<file path="config.mk">
export PLATFORM = asap7
export DESIGN_NAME = alu_sequencer
export DESIGN_NICKNAME = d
export VERILOG_FILES = /design/src/rtl/alu_sequencer.sv
export SDC_FILE = /design/constraint.sdc
export NUM_CORES = 1
export LEC_CHECK = 0
export ABC_CLOCK_PERIOD_IN_PS = 515
export BUFFER_PORTS_ARGS = -buffer_cell BUFx2_ASAP7_75t_R
export CAP_MARGIN = 20
export CELL_PAD_IN_SITES_DETAIL_PLACEMENT = 1
export CELL_PAD_IN_SITES_GLOBAL_PLACEMENT = 1
export CORE_ASPECT_RATIO = 0.5
export CORE_MARGIN = 0.5
export CORE_UTILIZATION = 45
export CORNER = BC
export DETAILED_ROUTE_END_ITERATION = 6
export PLACE_DENSITY = 0.83
export SYNTH_ARGS = -nofsm -noshare
export SYNTH_HDL_FRONTEND = slang
export SYNTH_SLANG_ARGS = --single-unit
</file>
<file path="constraint.sdc">
# times in ps, capacitances in fF
create_clock -name clk -period 515 [get_ports clk]
set_input_delay 77.25 -clock clk [delete_from_list [all_inputs] [get_ports clk]]
set_output_delay 77.25 -clock clk [all_outputs]
set_load 2 [all_outputs]
</file>
<file path="src/rtl/alu_sequencer.sv">
// Multi-cycle ALU sequencer: 8x8-bit register file, host load port and a
// READ/EXEC/WB(/WBH) pipeline that accepts one instruction at a time.
//
// state  | meaning
// -------+-----------------------------------------------------------
// IDLE   | waiting for host load or instruction; done pulses here
// READ   | instruction latched; operands read at the outgoing edge
// EXEC   | ALU result, high byte and status latched at outgoing edge
// WB     | result written to R[rd]
// WBH    | multiply high byte written to R[rd+1]
module alu_sequencer (
    input  logic       clk,
    input  logic       reset,
    input  logic       load_en,
    input  logic [2:0] load_addr,
    input  logic [7:0] load_data,
    input  logic       instr_valid,
    output logic       instr_ready,
    input  logic [3:0] opcode,
    input  logic [2:0] rd,
    input  logic [2:0] rs,
    input  logic [2:0] dbg_addr,
    output logic [7:0] dbg_data,
    output logic       busy,
    output logic       done,
    output logic [7:0] result,
    output logic [3:0] sreg
);

    localparam logic [3:0] OP_ADD  = 4'd0;
    localparam logic [3:0] OP_SUB  = 4'd1;
    localparam logic [3:0] OP_ADDC = 4'd2;
    localparam logic [3:0] OP_SUBC = 4'd3;
    localparam logic [3:0] OP_XOR  = 4'd4;
    localparam logic [3:0] OP_AND  = 4'd5;
    localparam logic [3:0] OP_OR   = 4'd6;
    localparam logic [3:0] OP_NAND = 4'd7;
    localparam logic [3:0] OP_LSL  = 4'd8;
    localparam logic [3:0] OP_LSR  = 4'd9;
    localparam logic [3:0] OP_ASL  = 4'd10;
    localparam logic [3:0] OP_ASR  = 4'd11;
    localparam logic [3:0] OP_ROL  = 4'd12;
    localparam logic [3:0] OP_ROR  = 4'd13;
    localparam logic [3:0] OP_MUL  = 4'd14;
    localparam logic [3:0] OP_CMP  = 4'd15;

    typedef enum logic [2:0] {
        S_IDLE,
        S_READ,
        S_EXEC,
        S_WB,
        S_WBH
    } state_t;

    state_t      state;
    state_t      state_nxt;

    logic [7:0]  regs [8];
    logic [3:0]  op_q;
    logic [2:0]  rd_q;
    logic [2:0]  rs_q;
    logic [7:0]  a_q;
    logic [7:0]  b_q;
    logic [7:0]  hi_q;

    logic        accept;
    logic        exec_en;
    logic        wb_lo;
    logic        wb_hi;
    logic        done_nxt;

    logic [7:0]  alu_res;
    logic [7:0]  alu_hi;
    logic        alu_c;
    logic        alu_v;
    logic [3:0]  alu_sreg;
    logic [15:0] prod;
    logic [8:0]  sum9;
    logic [8:0]  diff9;

    always_ff @(posedge clk) begin
        if (reset) begin
            state <= S_IDLE;
        end else begin
            state <= state_nxt;
        end
    end

    always_comb begin
        state_nxt   = state;
        instr_ready = 1'b0;
        accept      = 1'b0;
        exec_en     = 1'b0;
        wb_lo       = 1'b0;
        wb_hi       = 1'b0;
        done_nxt    = 1'b0;
        case (state)
            S_IDLE: begin
                // a host load in the same cycle wins; the instruction waits
                instr_ready = !load_en && !reset;
                if (instr_valid && instr_ready) begin
                    accept    = 1'b1;
                    state_nxt = S_READ;
                end
            end
            S_READ: state_nxt = S_EXEC;
            S_EXEC: begin
                exec_en = 1'b1;
                if (op_q == OP_CMP) begin
                    state_nxt = S_IDLE;
                    done_nxt  = 1'b1;
                end else begin
                    state_nxt = S_WB;
                end
            end
            S_WB: begin
                wb_lo = 1'b1;
                if (op_q == OP_MUL) begin
                    state_nxt = S_WBH;
                end else begin
                    state_nxt = S_IDLE;
                    done_nxt  = 1'b1;
                end
            end
            S_WBH: begin
                wb_hi     = 1'b1;
                state_nxt = S_IDLE;
                done_nxt  = 1'b1;
            end
            default: state_nxt = S_IDLE;
        endcase
    end

    // carry-in only participates for the with-carry variants
    assign sum9  = {1'b0, a_q} + {1'b0, b_q} + {8'd0, (op_q == OP_ADDC) & sreg[1]};
    assign diff9 = {1'b0, a_q} - {1'b0, b_q} - {8'd0, (op_q == OP_SUBC) & sreg[1]};
    assign prod  = {8'd0, a_q} * {8'd0, b_q};

    always_comb begin
        alu_res = 8'd0;
        alu_hi  = 8'd0;
        alu_c   = 1'b0;
        alu_v   = 1'b0;
        case (op_q)
            OP_ADD, OP_ADDC: begin
                alu_res = sum9[7:0];
                alu_c   = sum9[8];
                alu_v   = (a_q[7] == b_q[7]) && (sum9[7] != a_q[7]);
            end
            OP_SUB, OP_SUBC: begin
                alu_res = diff9[7:0];
                alu_c   = diff9[8];
                alu_v   = (a_q[7] != b_q[7]) && (diff9[7] != a_q[7]);
            end
            OP_XOR:  alu_res = a_q ^ b_q;
            OP_AND:  alu_res = a_q & b_q;
            OP_OR:   alu_res = a_q | b_q;
            OP_NAND: alu_res = ~(a_q & b_q);
            OP_LSL, OP_ASL: begin
                alu_res = {a_q[6:0], 1'b0};
                alu_c   = a_q[7];
            end
            OP_LSR: begin
                alu_res = {1'b0, a_q[7:1]};
                alu_c   = a_q[0];
            end
            OP_ASR: begin
                alu_res = {a_q[7], a_q[7:1]};
                alu_c   = a_q[0];
            end
            OP_ROL:  alu_res = {a_q[6:0], a_q[7]};
            OP_ROR:  alu_res = {a_q[0], a_q[7:1]};
            OP_MUL: begin
                alu_res = prod[7:0];
                alu_hi  = prod[15:8];
            end
            default: alu_res = 8'd0;
        endcase
        if (op_q == OP_CMP) begin
            alu_sreg = {3'b000, a_q == b_q};
        end else if (op_q == OP_MUL) begin
            alu_sreg = {1'b0, prod[15], 1'b0, prod == 16'd0};
        end else begin
            alu_sreg = {alu_v, alu_res[7], alu_c, alu_res == 8'd0};
        end
    end

    always_ff @(posedge clk) begin
        if (reset) begin
            for (int i = 0; i < 8; i++) begin
                regs[i] <= 8'd0;
            end
            op_q   <= 4'd0;
            rd_q   <= 3'd0;
            rs_q   <= 3'd0;
            a_q    <= 8'd0;
            b_q    <= 8'd0;
            hi_q   <= 8'd0;
            result <= 8'd0;
            sreg   <= 4'd0;
            done   <= 1'b0;
        end else begin
            done <= done_nxt;
            if (load_en && (state == S_IDLE)) begin
                regs[load_addr] <= load_data;
            end
            if (accept) begin
                op_q <= opcode;
                rd_q <= rd;
                rs_q <= rs;
            end
            if (state == S_READ) begin
                a_q <= regs[rd_q];
                b_q <= regs[rs_q];
            end
            if (exec_en) begin
                sreg <= alu_sreg;
                if (op_q != OP_CMP) begin
                    result <= alu_res;
                    hi_q   <= alu_hi;
                end
            end
            if (wb_lo) begin
                regs[rd_q] <= result;
            end
            if (wb_hi) begin
                regs[rd_q + 3'd1] <= hi_q;
            end
        end
    end

    assign dbg_data = regs[dbg_addr];
    assign busy     = (state != S_IDLE);

endmodule

</file>
# After elaboration in Yosys (flattened, before gate mapping)
# Memories as Yosys holds them, arrays and structs flattened. A register that Yosys moved wholly into a read port is not among the register bits.
# Index checks and enable logic that the tools add are counted.
[classes]
addsub = 5
mul = 1
n_eq_ne = 26
n_mux = 39
n_bitwise = 6
reduce_logical = 20
[ops]
columns = ["operator", "n"]
rows = [
  ["case mux 8 bit (12 select lines)", 1],
  ["== test 4 bit (second input constant)", 8],
  ["two-way mux 8 bit", 4],
  ["OR reduction 8 bit", 3],
  ["two-way mux 1 bit", 22],
  ["== test 4 x 3 -> 1 bit (second input constant)", 4],
  ["logical NOT 16 bit", 1],
  ["multiplier 8 x 8 -> 16 bit", 1],
  ["two-way mux 3 bit", 5],
  ["case mux 3 bit (4 select lines)", 1],
  ["adder 8 x 8 -> 9 bit", 1],
  ["adder 9 x 1 -> 9 bit", 1],
  ["subtractor 8 x 8 -> 9 bit", 1],
  ["subtractor 9 x 1 -> 9 bit", 1],
  ["AND 8 bit", 1],
  ["== test 4 x 2 -> 1 bit (second input constant)", 2],
  ["== test 8 bit", 1],
  ["logical NOT 8 bit", 1],
  ["two-way mux 4 bit", 2],
  ["NOT 8 bit", 1],
  ["OR 8 bit", 1],
  ["OR reduction 2 bit", 4],
  ["bitwise XOR 8 bit", 1],
  ["== test 3 x 2 -> 1 bit (second input constant)", 2],
  ["19 further kinds", 27],
]
[totals]
regBits = 34
ram_bits = 64
memories = 1
[memory_table]
columns = ["name", "words", "width", "read_ports", "rd_clocked_by_memory_dff", "wr", "line_no", "source"]
rows = [
  ["regs", 8, 8, 3, 2, 8, "58", "logic [7:0] regs [8];"],
]

# Longest topological paths before layout
# Gate-level depths: netlist of run 1.
[logic_depth]
ltp_word = 9
mapped_depth = 20
mapped_depth_nobuf = 18

# Least setup slack after synthesis of run 1
# Ideal clock, no wire load.
[synth_timing]
path_kind = "reg-to-reg"
startpoint = "register b_q[7], read port of regs"
endpoint = "register sreg[0]"
setup_ps = 15.1
t_arrival_ps = 517.2
t_required_ps = 499.9
slack_ps = -17.3
stages_incl_launch_ff = 18
n_path_buf = 2
path_cell_list = "DFFHQNx1 -> BUFx2 -> BUFx2 -> NOR2x1 -> FAx1 -> INVx1 -> FAx1 -> INVx1 -> FAx1 -> XNOR2x1 -> AO21x1 -> OA21x2 -> OA211x2 -> OA33x2 -> NOR2x1 -> OA222x2 -> AND4x1 -> AO21x1"
[synth_via]
elab_chain_len = 6
elab_cells_between_ends = 15
classes_between = "4 x add/sub; 1 x mul; 1 x eq/ne; 3 x mux; 4 x bitwise; 2 x reduce/logical"
[synth_lines]
columns = ["item", "line_no", "source"]
rows = [
  ["from (decl)", "63", "logic [7:0] b_q;"],
  ["parallel branches: the longest is 5 deep, another holds multiplier 8 x 8 -> 16 bit", "-", ""],
  ["two-way mux 4 bit (*)", "179", "if (op_q == OP_CMP) begin"],
  ["to (signal assigned)", "217", "sreg <= alu_sreg;"],
  ["to (decl)", "27", "output logic [3:0] sreg"],
]
# Every way passes the cells marked *.
# A chain may end at the register's enable or synchronous reset.

# Worst setup path in the final report of run 1
[layout_timing]
startpoint = "register a_q[1], read port of regs"
endpoint = "register sreg[2]"
[layout_via]
elab_chain_len = 5
elab_cells_between_ends = 8
classes_between = "4 x add/sub; 1 x mul; 3 x mux"
[layout_lines]
columns = ["item", "line_no", "source"]
rows = [
  ["from (decl)", "62", "logic [7:0] a_q;"],
  ["parallel branches: the longest is 3 deep, another holds multiplier 8 x 8 -> 16 bit", "-", ""],
  ["two-way mux 4 bit (*)", "181", "end else if (op_q == OP_MUL) begin"],
  ["two-way mux 4 bit (*)", "179", ""],
]
# Marks and branches as above.

==> results of run 1 <==
## layout by cell type (no fill, tap or decap), drive strengths merged, types with 51 or more instances in the layout
| master | n |
|---|---|
| INV | 175 |
| BUF | 155 |
| OA211 | 128 |
| NAND2 | 126 |
| DFFHQN | 114 |
| OA21 | 97 |
| NOR2 | 81 |
| AO21 | 68 |
| OR3 | 63 |
| OAI21 | 53 |
| XNOR2 | 51 |
## layer usage
metal | up-vias | track usage [%] | share of wire, %
M1 | 4585 | - | -
M2 | 7363 | 31.1 | 36
M3 | 965 | 29.4 | 52
M4 | 97 | 3.15 | 11
M5 | 0 | 2.13 | 1.8
M6 | 0 | 0 | 0
M7 | - | 0 | 0
## sequential cells by signal, indices dropped and copies added (netlist names)
register,count
a_q,8
b_q,8
done,1
hi_q,8
op_q,4
rd_q,3
regs,64
result,8
rs_q,3
sreg,4
state,3
## through the flow
step | util, % | setup WS, ps | cells | TNS [ps]
after floorplan | - | 0.161 | 1343 | 0
after global placement | 46.6 | -1.80 | 1456 | -2.58
after detailed placement | 46.6 | -18.7 | 1456 | -61.7
after CTS | 49.0 | 0.362 | 1491 | 0
after global routing | 49.7 | -9.23 | 1514 | -28.0
final | 49.7 | 3.43 | 1514 | 0
## kinds of logic after synthesis
logic type / count (synthesis)
DFF: 114
and+or+nand+nor: 398
buffers and inverters: 280
AOI/OAI and AO/OA: 422
xor gates and xnor gates: 62
adders and majority gates: 67
## path summary, 6_finish.rpt
| path | start | endpoint | slack, ps | cells after the start |
|---|---|---|---|---|
| worst min register to register | sreg[3] | sreg[3] | 41 | 1 |
| worst min-delay path | reset | state[0] | 30 | 2 |
| worst max register to register | a_q[1] | sreg[2] | 3 | 18 |
| worst max-delay path | a_q[1] | sreg[2] | 3 | 18 |
## cell type report
cell class,count,area (um^2)
fillers,2324,171
multi-input cells,949,105
flip-flops and latches,114,33.3
repair buffers,130,11.2
inverters,168,7.48
clock buffers,25,7.23
well taps,121,3.53
clock inverters,7,0.656
## where the power goes
group / internal [mW] / leakage, nW / total (mW) / switching [mW]
registers: 0.354 / 19.1 / 0.372 / 0.0183
logic: 0.0956 / 101 / 0.199 / 0.104
clock network: 0.410 / 7.74 / 0.603 / 0.193
## repair_timing
| item | CTS | global route |
|---|---|---|
| setup endpoints to repair | 4 | 4 |
| setup buffers | 3 | 23 |
| pin swaps | 2 | 26 |
| gates cloned | 0 | 0 |
| resized for setup | 0 | 13 |
| hold buffers | 0 | 0 |
==> results.md, run 1 <==
- The run finished with clean final reports.
- The data arrival time of the critical path is 561 ps.
- For this run, the number of Yosys warnings is 1.
- The first detailed-routing pass ran for 6 iterations.
- At the pin with the least slew margin, the transition time is 245 ps.
- The share of the synthesized area in compound gates (AO/OA/AOI/OAI) is 30.7%.
- For this run, the top clock speed supported by timing is 1950 MHz.
- The proportion of synthesized chip area in sequential cells is 21.4%.
- In the synthesized netlist the dominant register cell turns out to be DFFHQNx1_ASAP7_75t_R.
- The highest ir drop seen on vdd is 3910 uV.
- By area the synthesized netlist is led by DFFHQNx1_ASAP7_75t_R (21%), OA211x2_ASAP7_75t_R (9.6%), NAND2x1_ASAP7_75t_R (7.1%).
- The proportion of netlist area held by the largest area contributor is 21.4%.
- The M3 layer wire length in the routed design is 2.30 mm.
- The dominant combinational cell family by area after synthesis is compound AO/OA/AOI/OAI gates.
- The hold violation count in the final report is 0.
- The area share of xor/xnor cells in the synthesized design is 6.41%.
- The minimum clock period after layout is 512 ps.
- In this run the cell area measured after placement is 158 um^2.
- The cell leakage power is 128 nW.
- The critical path contains buffers and inverters numbering 2 combined.
- The clock passes through at most 2 buffers.
- The post-detailed-route wirelength per cell is 2.95 um.
- The floorplan step defined a core boundary enclosing 339 um^2.
- The element type at the critical path end is a flop.
- The number of violations reported at the end of detailed-routing iteration 0 is 319.
- The library cell appearing most often on the critical path is FAx1_ASAP7_75t_R.
- CTS built an H-tree with a depth of 4.
- The residual DRC count is 0.
- The largest fanout on the critical path is 4.
- The via count of the first global-routing pass is 11,700.
- The clock sink total is 114.
- The number of different library cells in the post-synthesis netlist is 46.
- The signed area change from the synthesized netlist to the final layout is 8.69%.
- Setup violations remaining at the end of the flow were counted as 0.
- The placer's final routability congestion estimate is 0.619.
- The slowest library cell on the worst path is FAx1_ASAP7_75t_R.
- The wire length reported by the detailed router is 4.46 mm.
- The type of the worst min-delay path is in2reg.
- The max-slew violation count is 0.
- The cell family contributing the most delay on the critical path is adder cells.
- The design draws 1.17 mW.
- Summing the areas of all and, or, nand and nor instances in the mapped netlist gives 22.9% of the synthesized area.
- TritonCTS built the clock tree.
- The overall routing resource usage is 13.7%.
- The critical path is of the reg2reg type.
- The worst pin sits at a relative slew slack of 23.5%.
- The delay of the slowest cell on the worst path is 52 ps.
- Summed over all instances, the cell type with the most area after synthesis is DFFHQNx1_ASAP7_75t_R.
- In the post-synthesis netlist, the cell with the most instances is INVx1_ASAP7_75t_R.
- After technology mapping, the gate count stands at 1,343.
- The routed via count divided by cell count is 8.59.
- The routed layout has 13,000 vias.
- The overall die height is 14.1 um.
- The async set or reset register ratio after synthesis is 0%.
- CTS placed an instance of BUFx8_ASAP7_75t_R at the clock tree root.
- At the end of the flow, the number of nets in the layout was 1,451.
- The HPWL after detailed placement is 3.12 mm.
- The latest clock arrival within the worst-skew pair is 63 ps.
- Pin placement for this block handled 51 I/O pins.
- The worst hold slack is 29.8 ps.
- In this run the tool buffered the top-level ports with 50 buffer cells.
- The power density relative to cell area is 6960 mW/mm^2.
- The wire length on M4 is 471 um.
- The cell area that synthesis handed to floorplanning was 155 um^2.
- The clock input transition at the sequential cells of the worst setup and hold paths is 10 ps.
- The synthesized design contains 114 register bits.
- Clock tree synthesis inserted a total of 17 buffers.
- After layout, the worst path uses 99.3% of the clock period.
- The critical path goes through OR4x1, INVx2, FAx1, XNOR2x2, FAx1, FAx1, INVx1, FAx1, FAx1, MAJx2, MAJx2, AOI22x1, AO221x1, NAND3x1, MAJx2, OA21x2, OAI21x1, OA211x2.
- The largest clock skew in the final design is 7.93 ps.
- The synthesized-area fraction occupied by adder cells is 7.68%.
- The layout cell share with drive strength beyond 1 is 42.2%.
- The finished cells cover 169 um^2.
- The floorplan has 48 rows.
- In the final routing, the length of wire on M2 measures 1.60 mm.
- Data on the critical path is required at its endpoint by 564 ps.
- Once detail routing completed, the nets flagged for antenna violations numbered 0.
- The largest net degree at the start of global routing is 60.
- The total congestion overflow is 0.
- Ranked by instance count, the synthesized netlist is headed by INVx1_ASAP7_75t_R (161), OA211x2_ASAP7_75t_R (128), NAND2x1_ASAP7_75t_R (126), DFFHQNx1_ASAP7_75t_R (114), OA21x2_ASAP7_75t_R (97).
- The number of nets in the synthesized netlist is 1,414.
- The mean instance size in the synthesized netlist is 0.116 um^2.
- Measured along the x axis, the die boundary spans 27.3 um.
- The die covers 385 um^2.
- The initial utilization of the core area, before any placement, comes to 45.7%.
- Max-cap violations in this run came to 0.
- The number of antenna cells inserted is 0.
- The critical path launch point type is a flop.
- The global-route wire length before repair is 6.51 mm.
(Power assumes the default switching activity.)
==> inputs of run 2 (changes only) <==
Settings changed: PLACE_DENSITY 0.83 to not set, PLACE_DENSITY_LB_ADDON set to 0.1.
==> run 2 against run 1 <==
Largest power group unchanged; non-clock buffer count shrank 1; hold slack gained 4.5 ps; die area is the same; sequential power is essentially flat; first-iteration DRC count shrank 23%; sequential share of layout area is essentially flat.
==> results.md, run 2 (synthesized netlist as in run 1, its figures left out) <==
- The run finished with clean final reports.
- The worst setup path is of the reg2reg kind.
- The delay of the slowest cell on the worst path is 63 ps.
- The critical path capture point is sreg[2].
- After layout, the worst path uses 96.9% of the clock period.
- STA classifies the critical path endpoint as a flop.
- The flip-flop count of the largest register after layout is 64.
- The largest net degree at the start of global routing is 57.
- The tree is rooted in a BUFx8_ASAP7_75t_R.
- The row count is 48.
- The setup slack on the worst flop-to-flop path is 16 ps.
- The most critical setup path has its startpoint at a_q[0].
- The number of nets at the end of the flow is 1,450.
- The cell count of the worst reg-to-reg path is 19.
- The hold violation count in the final report was 0.
- The first global-routing pass estimated 6.46 mm of wire.
- The clock sink total is 114.
- Counting tap cells, the placed design contains a total of 1,460 instances.
- The endpoint identified for the worst register-to-register timing path is sreg[2].
- The highest ir drop seen on vdd is 4140 uV.
- Walking the worst path, the cells encountered are BUFx6f, NOR2x1, FAx1, INVx1, FAx1, INVx1, FAx1, INVx1, FAx1, BUFx3, MAJx2, MAJx2, AOI22x1, AO221x1, NAND3x1, MAJx2, OA21x2, OAI21x1, OA211x2.
- The fill cell total of the finished layout is 2,392.
- TritonCTS built the clock tree.
- Leaving out fill and tap cells, the most frequent cells in the layout are INVx1_ASAP7_75t_R (161), OA211x2_ASAP7_75t_R (128), NAND2x1_ASAP7_75t_R (126), DFFHQNx1_ASAP7_75t_R (109), OA21x2_ASAP7_75t_R (97).
- The count of buffers from port buffering is 50.
- At the worst endpoint, the arrival time is 546 ps.
- For this run, the number of standard cells in the final layout without fillers is 1,512.
- The via total after detailed routing is 12,500.
- The die covers 385 um^2.
- The total negative slack for setup checks is 0 ps.
- For this run the aggregate overflow at the end of global routing stands at 0.
- The largest clock skew in the final design is 11.9 ps.
- The overall routing resource usage is 13.8%.
- The starting utilization of the core area is 45.7%.
- The type of the worst min-delay path is in2reg.
- The achievable clock frequency is 2000 MHz.
- The wire length reported by the detailed router is 4.33 mm.
- The instance count on the critical path is 19.
- After detailed routing, the number of remaining DRC violations is 0.
- The final count of negative-setup-slack endpoints is 0.
- The number of violations reported at the end of detailed-routing iteration 0 is 245.
- The placer's final routability congestion estimate is 0.579.
- In this run the horizontal extent of the chip is 27.3 um.
- In this run, post-CTS hold repair placed 0 buffers.
- The cell leakage power is 127 nW.
- In this run the number of H-tree levels came out at 4.
- The worst hold path passes through 2 cells.
- The minimum clock period after layout is 499 ps.
- The count of max-cap constraint violations is 0.
- Leaving out fill and tap cells, the most frequent cell in the layout is INVx1_ASAP7_75t_R.
- The HPWL after detailed placement is 3.22 mm.
- Of all nets on the critical path, the largest fanout is 6.
- For this design, the slowest cell found on the critical path is FAx1_ASAP7_75t_R.
- The routed via count divided by cell count is 8.29.
- The floorplan step set the die height to 14.1 um.
- At the later pin of the worst-skew pair, clock insertion delay measures 66 ps.
- The pre-antenna-repair detailed-routing pass consisted of 4 iterations.
- The number of antenna cells inserted is 0.
- The signed area change from the synthesized netlist to the final layout is 8.32%.
- The critical path contains buffers and inverters numbering 5 combined.
- The placeable core area is 339 um^2.
- The transition at the pin with the smallest max-transition slack is 211 ps.
- At the worst endpoint, the required time is 562 ps.
- The area occupied by multi-input gates is 105 um^2.
- The sequential standard cell area is 33.3 um^2.
- The headroom to the max-slew limit is 34.0%.
- The via count of the first global-routing pass is 11,400.
- By instance count, the cell type seen most on the critical path is FAx1_ASAP7_75t_R.
- The worst setup path is launched from a flop.
- The max-slew violation count came to 0.
- The layout cell share with drive strength beyond 1 is 41.8%.
- Dividing the detail-routed wire length by the instance count gives 2.87 um.
- After clock tree synthesis, the clock-pin slew on the worst setup and hold paths is 9 ps.
- The launch point of the worst reg-to-reg path is a_q[0].
- The post-detailed-route count of antenna-violating nets is 0.
- The number of buffers between clock root and the deepest sink is 2.
- In this run the power density over the cells is 6890 mW/mm^2.
- The largest register by flop count is regs.
- Clock tree synthesis inserted a total of 17 buffers.
- In this design, the largest share of critical-path delay is due to adder cells.
- The number of placed I/O pins is 51.
run 2: what timing repair did:
action	in CTS	in global routing
setup buffers	2	19
setup endpoints to repair	4	4
pin swaps	2	18
gates resized for setup	0	3
run 2: per-layer routing:
metal	GRT usage (%)	vias up	wire length, um
M3	27.2	696	2080
M2	34.3	7180	1790
M5	1.96	4	53
M7	0	-	0
M1	-	4582	-
M4	3.44	71	412
M6	0	0	1
run 2: worst register-to-register path, stage by stage (launching register included):
cell and delay (ps):
DFFHQNx1_ASAP7_75t_R 48, BUFx6f_ASAP7_75t_R 19, NOR2x1_ASAP7_75t_R 11, FAx1_ASAP7_75t_R 34, INVx1_ASAP7_75t_R 18, FAx1_ASAP7_75t_R 35
INVx1_ASAP7_75t_R 15, FAx1_ASAP7_75t_R 29, INVx1_ASAP7_75t_R 13, FAx1_ASAP7_75t_R 63, BUFx3_ASAP7_75t_R 24, MAJx2_ASAP7_75t_R 24
MAJx2_ASAP7_75t_R 24, AOI22x1_ASAP7_75t_R 15, AO221x1_ASAP7_75t_R 28, NAND3x1_ASAP7_75t_R 12, MAJx2_ASAP7_75t_R 24, OA21x2_ASAP7_75t_R 21
OAI21x1_ASAP7_75t_R 9, OA211x2_ASAP7_75t_R 22
run 2: worst min-delay path by stage:
stage | startpoint | to | slack [ps]
2_1_floorplan | sreg[3] | sreg[3] | 39
5_1_grt | rs[1] | rs_q[1] | 31
4_1_cts | rd[1] | rd_q[1] | 32
6_report | rd[1] | rd_q[1] | 34
3_3_place_gp | result[2] | result[2] | 44
3_5_place_dp | result[2] | result[2] | 43
run 2: layout make-up:
class                      instances  share of cell area (%)
inverter                         168                    4.44
sequential                       114                    19.8
multi-input combinational        949                    62.6
tap                              121                    2.10
timing repair buffer             129                    6.52
clock inverter                     4                   0.208
clock buffer                      27                    4.36
run 2: through the flow:
stage | setup WS (ps) | hold slack [ps] | instance area [um^2] | util (%) | power [mW]
final | 16.2 | 34.3 | 168 | 49.5 | 1.16
after global routing | -0.851 | 31.0 | 168 | 49.5 | 1.18
after CTS | 7.20 | 31.9 | 166 | 49.0 | 1.16
after detailed placement | -11.0 | 43.3 | 159 | 46.7 | 0.574
after global placement | -5.43 | 43.9 | 159 | 46.7 | 0.573
after floorplan | 0.161 | 39.0 | 156 | - | 0.542
run 2: power breakdown:
| group | internal, mW | switching (mW) | total, mW |
|---|---|---|---|
| registers | 0.353 | 0.0177 | 0.371 |
| logic | 0.0950 | 0.102 | 0.197 |
| clock network | 0.410 | 0.182 | 0.591 |
| total | 0.858 | 0.301 | 1.16 |
